$ cat src/rtl/program_counter_if.sv
// Fetch-path bus between the sequencer (master) and the program counter (slave).
// enable/newaddr are a sampled strobe pair: whatever they hold at a rising clk edge is
// acted on for that edge alone; there is no ready, and the slave accepts every edge.
interface program_counter_if #(
    parameter int WIDTH = 12
);
    logic             enable;
    logic [WIDTH-1:0] newaddr;
    logic [WIDTH-1:0] addr;

    modport master (
        output enable,
        output newaddr,
        input  addr
    );

    modport slave (
        input  enable,
        input  newaddr,
        output addr
    );
endinterface

$ cat src/rtl/program_counter.sv
// 12-bit instruction-address register: loads a jump target on enable, otherwise counts
// up modulo 2^WIDTH. Asynchronous active-low reset returns it to RESET_ADDR.
module program_counter #(
    parameter int               WIDTH      = 12,
    parameter logic [WIDTH-1:0] RESET_ADDR = '0
) (
    input  logic              clk,
    input  logic              Rst,
    program_counter_if.slave  bus
);
    logic [WIDTH-1:0] addr_q;
    logic [WIDTH-1:0] addr_d;

    // Carry out of the increment is dropped on purpose so FFF wraps to 000.
    always_comb begin
        addr_d = addr_q + {{(WIDTH-1){1'b0}}, 1'b1};
        if (bus.enable) begin
            addr_d = bus.newaddr;
        end
    end

    always_ff @(posedge clk or negedge Rst) begin
        if (!Rst) begin
            addr_q <= RESET_ADDR;
        end else begin
            addr_q <= addr_d;
        end
    end

    assign bus.addr = addr_q;
endmodule

$ cat src/flat_wrapper.sv
// flat-port wrapper written by rule: the top's interface ports become plain ports
module program_counter_flat 
#(
    parameter int               WIDTH      = 12,
    parameter logic [WIDTH-1:0] RESET_ADDR = '0
)
  (clk, Rst, bus_enable, bus_newaddr, bus_addr);
  program_counter_if #(.WIDTH(WIDTH)) bus_i ();
  input  logic clk;
  input  logic Rst;
  input wire logic [$bits(bus_i.enable)-1:0] bus_enable;
  input wire logic [$bits(bus_i.newaddr)-1:0] bus_newaddr;
  output wire logic [$bits(bus_i.addr)-1:0] bus_addr;
  assign bus_i.enable = bus_enable;
  assign bus_i.newaddr = bus_newaddr;
  assign bus_addr = bus_i.addr;
  program_counter #(.WIDTH(WIDTH), .RESET_ADDR(RESET_ADDR)) u_core (.clk(clk), .Rst(Rst), .bus(bus_i));
endmodule
$ cat config.mk
export PLATFORM = ihp-sg13g2
export DESIGN_NAME = program_counter_flat
export DESIGN_NICKNAME = d
export VERILOG_FILES = /design/src/rtl/program_counter_if.sv /design/src/rtl/program_counter.sv /design/src/flat_wrapper.sv
export SDC_FILE = /design/constraint.sdc
export NUM_CORES = 1
export LEC_CHECK = 0
export ABC_CLOCK_PERIOD_IN_PS = 3100
export BUFFER_PORTS_ARGS = -buffer_cell sg13g2_buf_2
export CAP_MARGIN = 20
export CORE_AREA = 20 20 83 86
export CTS_BUF_LIST = sg13g2_buf_2
export CTS_CLUSTER_DIAMETER = 40
export DETAILED_ROUTE_END_ITERATION = 8
export DIE_AREA = 0 0 103 106
export HOLD_SLACK_MARGIN = 0.15
export REMOVE_ABC_BUFFERS = 1
export SYNTH_ARGS = -nofsm -noshare
export SYNTH_HDL_FRONTEND = slang
export SYNTH_SLANG_ARGS = --single-unit
export TNS_END_PERCENT = 100
$ cat constraint.sdc
create_clock -name clk -period 3.1 [get_ports clk]
set_clock_uncertainty 0.1 [all_clocks]
set_input_delay 0 -clock clk [delete_from_list [all_inputs] [get_ports clk]]
set_output_delay 0 -clock clk [all_outputs]
set_load 0.1 [all_outputs]
Word-level counts from Yosys, hierarchy flattened:

Cells that the tools add are included.

* input port bits: 15
* bits in registers: 12
* output and inout port bits: 12
* logic and storage cells: 3

* $add $sub $neg: 1
* mux-type cells: 1

Operators by type and width (count)
* adder 12 x 1 -> 12 bit, second input constant: 1
* 2-to-1 mux 12 bit: 1

Longest topological paths before layout:

Gate-level depths: netlist (run 1).

* depth after elaboration: 2
* depth in mapped cells: 4
* mapped depth without buffers: 4

Least setup slack after synthesis (run 1):

OpenSTA, ideal clock, no wires.

* path type: register to register
* from: register u_core.addr_q[0] (netlist: u_core.bus.addr[0])
* to: register u_core.addr_q[10] (netlist: u_core.bus.addr[10])
* cell stages (with the launch flop): 5
* library setup time: 0.117 ns
* arrival time: 1.254 ns
* data required time: 2.883 ns
* slack: 1.629 ns
* clock period less this slack: 1.471 ns
* path buffers: 0
* path through: dfrbpq_1 > nand3_1 > nor4_2 > xor2_1 > mux2_1

* cells in the longest elaborated chain, start to end: 2

RTL lines
* start: declaration: RTL line program_counter.sv:11 `logic [WIDTH-1:0] addr_q;`
* start signal: assignment: RTL line program_counter.sv:26 `addr_q <= addr_d;`
* adder 12 x 1 -> 12 bit: RTL line program_counter.sv:16 `addr_d = addr_q + {{(WIDTH-1){1'b0}}, 1'b1};`
* 2-to-1 mux 12 bit: RTL line program_counter.sv:17 `if (bus.enable) begin`
* net u_core.addr_d[10]: RTL line program_counter.sv:12 `logic [WIDTH-1:0] addr_d;`

The timed path passes the listed nets, and every way through them passes these cells.

Final worst setup path (run 1):

* from: register u_core.addr_q[0] (netlist: u_core.bus.addr[0])
* to: register u_core.addr_q[8] (netlist: u_core.bus.addr[8])

The elaborated chain is that of the path after synthesis.

==> results of run 1 <==
==> final cells by class <==
cell class,count,area share
inverter,2,0.00638
clock buffer,3,0.0159
multi-input combinational,47,0.287
sequential,12,0.344
timing repair buffer,50,0.346
==> path summary, 6_finish.rpt <==
kind	from	slack, ns	endpoint	depth (start not counted)
worst max-delay path	u_core.bus.addr[0]	1.61	u_core.bus.addr[8]	5
worst min-delay path	bus_enable	0.20	u_core.bus.addr[0]	5
worst max register to register	u_core.bus.addr[0]	1.61	u_core.bus.addr[8]	5
worst min register to register	u_core.bus.addr[0]	0.25	u_core.bus.addr[0]	1
max in group asynchronous	Rst	2.31	u_core.bus.addr[5]	3
min in group asynchronous	Rst	0.31	u_core.bus.addr[10]	2
==> synth_stat cells (all sizes together) <==
| master | instances |
|---|---|
| buf | 2 |
| xor2 | 5 |
| o21ai | 11 |
| xnor2 | 6 |
| nand2 | 14 |
| nand3 | 2 |
| mux2 | 1 |
| nand4 | 2 |
| dfrbpq | 12 |
| and4 | 1 |
| nor4 | 1 |
| inv | 2 |
| nor2 | 1 |
| nor3 | 3 |
==> worst min-delay path: stages <==
cell and delay (ns):
buf_2 0.06, buf_1 0.13, buf_1 0.16, nand2_1 0.05
o21ai_1 0.04
==> metal layers <==
layer / vias up / global-route usage / wire (um)
Metal5: - / 0 / 0
Metal4: 0 / 0 / 39
Metal3: 12 / 0.0563 / 1190
Metal2: 250 / 0.0800 / 1240
Metal1: 325 / - / -
==> cells in the final DEF, fill, tap and decap left out <==
cell	count
dlygate4sd3_1	20
xnor2_1	6
o21ai_1	11
buf_1	4
nor2_1	1
buf_2	29
nand3_1	2
dfrbpq_1	12
and4_1	1
mux2_1	1
inv_1	2
xor2_1	5
nand4_1	2
nand2_1	14
nor4_2	1
nor3_1	3
==> cell families (layout without fill, tap and decap cells) <==
kind of cell,after synthesis,count (layout),share of synthesized area
xor gates and xnor gates,11,11,0.145
AOI/OAI and AO/OA,11,11,0.0905
DFF,12,12,0.533
and+or+nand+nor,24,24,0.192
muxes,1,1,0.0164
buffers and inverters,4,55,0.0230
==> per-stage QoR <==
stage | utilization | instance area [sq um] | setup slack (ns) | instances | hold slack [ns]
floorplan | - | 1090 | 1.63 | 61 | -0.0191
global route | 0.452 | 1710 | 1.49 | 114 | 0.225
finish | 0.452 | 1710 | 1.61 | 114 | 0.199
CTS | 0.452 | 1710 | 1.60 | 114 | 0.210
detailed placement | 0.359 | 1350 | 1.96 | 91 | 0.0670
global placement | 0.359 | 1350 | 2.02 | 91 | 0.0665
==> power by group through the flow <==
stage	Clock (uW)	Combinational, uW	Sequential [uW]
final	51.2	119	236
after global routing	58.2	125	238
after CTS	51.9	119	237
after detailed placement	0	102	240
after global placement	0	101	240
after floorplan	0	18.0	294
==> timing repair <==
item                                   CTS  global route
endpoints found under the hold margin   17             0
hold buffers                            20             0
setup buffers                            0             0
==> run_results.csv, run 1 <==
group,metric,value,unit
finish,syn_to_final_growth,54.8,%
route,dr.first_iter.drc_count,30,
pwr,switching_share,0.299,
timing,setup_violations,0,
yosys,synth_area_leader_cell,"dfrbpq_1",
cts,clk_latency,0.17,ns
yosys,netlist_instances,63,
run,max-cap-violations,0,
setup_path,criticalPathCategory,"reg2reg",
floorplan,rows,16,
cts,path_clk_slew,0.07,ns
pwr,max-vdd-ir-drop,2.89,mV
route,drtAntennaViolNets,0,
setup_path,worstPathMaxFanout,6,
grt,grt_usage,0.0332,
cts,cts-resized-gates,0,
timing,drv_fanout,0,
pwr,clkPwrFrac,0.126,
yosys,ys_seq_area_frac,0.533,
setup_path,arrival,1.45,ns
yosys,synth-seq-cells,12,
yosys,yosysTopAreaCellShare,0.533,
floorplan,well_tap_count,0,
placement,io_buffer_count,26,
cts,clk_path_buf_depth,2,
floorplan,start_util,0.292,
route,wl,2470,um
finish,final_nets,131,
grt,first_global_vias,615,
timing,drv_slew,0,
grt,grt_max_degree,9,
route,dr.pass1.iters,4,
timing,hold_viol,0,
grt,grt_pass1_wl,3900,um
floorplan,pin_count,27,
route,via_per_inst,5.15,
setup_path,crit_buf_inv,1,
yosys,avgSynthCellArea,17.5,sq um
yosys,ys_types,14,
floorplan,core-area,3770,sq um
route,vias,587,
timing,fin_crit_sh,0.480,
hold_path,hold_class,"in2reg",
finish,regArea,588,sq um
timing,tns,0,ns
pwr,leakagePower,0.141,uW
grt,grt_overflow,0,
timing,worst_pin_slew,0.258,ns
setup_path,slowest_delay,0.38,ns
yosys,ys_top_cells_by_area,"dfrbpq_1 53%, nand2_1 9.2%, o21ai_1 9.0%, xnor2_1 7.9%, xor2_1 6.6%",
floorplan,chipWidth,103,um
floorplan,fp.dieH,106,um
finish,largest_reg_flops,12,
timing,fin_crit,1.49,ns
status,status,"complete, no violations",
finish,multiInputGateArea,490,sq um
setup_path,timing.critical_path.max_delay_family,"simple AND/OR/NAND/NOR gates",
setup_path,slowest_stage,"dlygate4sd3_1",
pwr,total_power,406,uW
pwr,p_int,285,uW
cts,cts_tree,"done",
cts,cts_buffers,3,
finish,num_antenna_cells,0,
cts,htreeDepth,1,
pwr,seqPwrFrac,0.582,
timing,rsz0062_at_grt,"false",
route,drc,0,
placement,gp_congestion,0.515,
floorplan,dieArea,10900,sq um
finish,drive_gt1_frac,0.263,
cts,cts_root_buffer,"buf_2",
setup_path,startpoint_type,"flip-flop",
cts,cts.sinks,12,
setup_path,end_kind,"flip-flop",
finish,fillers,230,
grt,antenna_found_initial,0,
pwr,p_sw,121,uW
placement,place_hpwl,1920,um
route,routedWlPerCell,21.7,um
pwr,combinationalPowerShare,0.292,
yosys,ys_warn_count,1,
yosys,syn-cell-area,1100,sq um
setup_path,crit_chain,"nand3_1 -> nor3_1 -> xnor2_1 -> o21ai_1 -> dlygate4sd3_1",
pwr,powerDensity,238,nW/um^2
timing,maxSlewHeadroom,0.897,
timing,max_freq,672,MHz
setup_path,worstPathRequired,3.07,ns
Note: power is estimated with default switching activity, not from simulation.
==> inputs of run 2 (changes only) <==
- ABC_CLOCK_PERIOD_IN_PS: 3100 -> 1200
- clock period: 3.1 -> 1.2 ns (I/O delays scaled with it)
==> run_results.csv, run 2 (synthesis results as in run 1) <==
group,metric,value,unit
status,status,"complete, no violations",
setup_path,worstPathRequired,1.14,ns
timing,rsz0062_at_grt,"false",
finish,largest_reg_flops,12,
pwr,max-vdd-ir-drop,4.44,mV
grt,antenna_found_initial,0,
cts,cts.sinks,12,
route,wl,2610,um
setup_path,end_kind,"flip-flop",
route,metal2_length,1350,um
grt,grt_usage,0.0353,
floorplan,fp.dieH,106,um
timing,worst_pin_slew,0.228,ns
setup_path,criticalPathCategory,"in2reg",
floorplan,core-area,3770,sq um
timing,layout_setup_ws,0.0722,ns
grt,grt_pass1_wl,4120,um
setup_path,startpoint_type,"input pin",
grt,grt_overflow,0,
grt,metal3_usage,0.0612,
pwr,powerDensity,582,nW/um^2
finish,final_common_cell,"buf_2",
run,max-cap-violations,0,
setup_path,arrival,1.07,ns
timing,fin_crit_sh,0.940,
cts,cts_root_buffer,"buf_2",
route,dr.pass1.iters,3,
placement,place_hpwl,1970,um
timing,hold_viol,0,
finish,drive_gt1_frac,0.281,
route,dr.first_iter.drc_count,41,
finish,num_antenna_cells,0,
placement,gp_congestion,0.508,
floorplan,dieArea,10900,sq um
placement,io_buffer_count,26,
floorplan,rows,16,
cts,clk_latency,0.17,ns
timing,drv_fanout,0,
timing,drv_slew,0,
setup_path,worstPathMaxFanout,7,
placement,place_ws,0.0654,ns
timing,max_freq,887,MHz
route,routedWlPerCell,21.6,um
cts,path_clk_slew,0.07,ns
timing,maxSlewHeadroom,0.909,
cts,cts_tree,"done",
setup_path,crit_chain,"dlygate4sd3_1 -> buf_2 -> buf_2 -> nand2_1 -> dlygate4sd3_1 -> o21ai_1",
cts,cts_buffers,3,
finish,layout_common_cells,"33 x buf_2, 25 x dlygate4sd3_1, 14 x nand2_1, 12 x dfrbpq_1, 11 x o21ai_1",
route,via_per_inst,4.88,
finish,final_nets,138,
hold_path,hold_class,"reg2reg",
finish,regArea,588,sq um
route,drc,0,
setup_path,slowest_stage,"dlygate4sd3_1",
setup_path,slowest_delay,0.38,ns
grt,metal4_usage,0,
timing,fin_crit,1.13,ns
finish,multiInputGateArea,490,sq um
grt,first_global_vias,643,
floorplan,chipWidth,103,um
timing,setup_violations,0,
floorplan,start_util,0.292,
finish,fillers,229,
finish,syn_to_final_growth,64.1,%
pwr,leakagePower,0.135,uW
setup_path,r2r_slack,0.09,ns
grt,busiest_layer,"Metal2",
grt,grt_max_degree,9,
cts,clk_path_buf_depth,2,
floorplan,well_tap_count,0,
timing,hold_ws,0.253,ns
floorplan,pin_count,27,
route,wl_metal4,41,um
route,drtAntennaViolNets,0,
route,dr_wl_metal3,1230,um
cts,htreeDepth,1,
grt,use_metal2,0.0828,
route,vias,590,
[run 2: report_power, final]
part	switching, uW	internal (uW)
registers	31.6	580
clock network	81.2	50.2
logic	202	110
[run 2: final timing paths]
path                                         start             endpoint  cells past startpoint
worst min-delay path            u_core.bus.addr[0]   u_core.bus.addr[0]                      1
min in group asynchronous                      Rst  u_core.bus.addr[10]                      2
worst max-delay path                    bus_enable   u_core.bus.addr[9]                      6
max in group asynchronous                      Rst   u_core.bus.addr[6]                      3
worst max register to register  u_core.bus.addr[0]  u_core.bus.addr[10]                      4
worst min register to register  u_core.bus.addr[0]   u_core.bus.addr[0]                      1
[run 2: per-stage QoR]
| step | utilization | std cells | instance area (sq um) | TNS (ns) | power [uW] |
|---|---|---|---|---|---|
| global placement | 0.361 | 92 | 1360 | 0 | 881 |
| finish | 0.480 | 121 | 1810 | 0 | 1050 |
| global route | 0.480 | 121 | 1810 | 0 | 1100 |
| floorplan | - | 61 | 1090 | -1.30 | 807 |
| detailed placement | 0.361 | 92 | 1360 | 0 | 885 |
| CTS | 0.476 | 120 | 1800 | 0 | 1060 |
[run 2: area by class of cell]
type / count / share of cell area
timing repair buffer: 57 / 0.384
sequential: 12 / 0.325
multi-input combinational: 47 / 0.271
clock buffer: 3 / 0.0150
inverter: 2 / 0.00601
[run 2: timing repair]
action,in CTS,in global routing
hold buffers,25,0
setup buffers,0,1
resized for setup,0,3
endpoints found under the hold margin,16,0
endpoints found under the setup margin,0,9
[run 2: critical path: cells and delay by family]
kind,cells,cell delay (ns)
AOI/OAI and AO/OA,1,0.04
and+or+nand+nor,1,0.06
buffers and inverters,4,0.97
[run 2: routing by layer]
metal   vias up  share of wire
Metal2      244           0.51
Metal1      338              -
Metal3        8           0.47
Metal4        0          0.016
Metal5        -              0
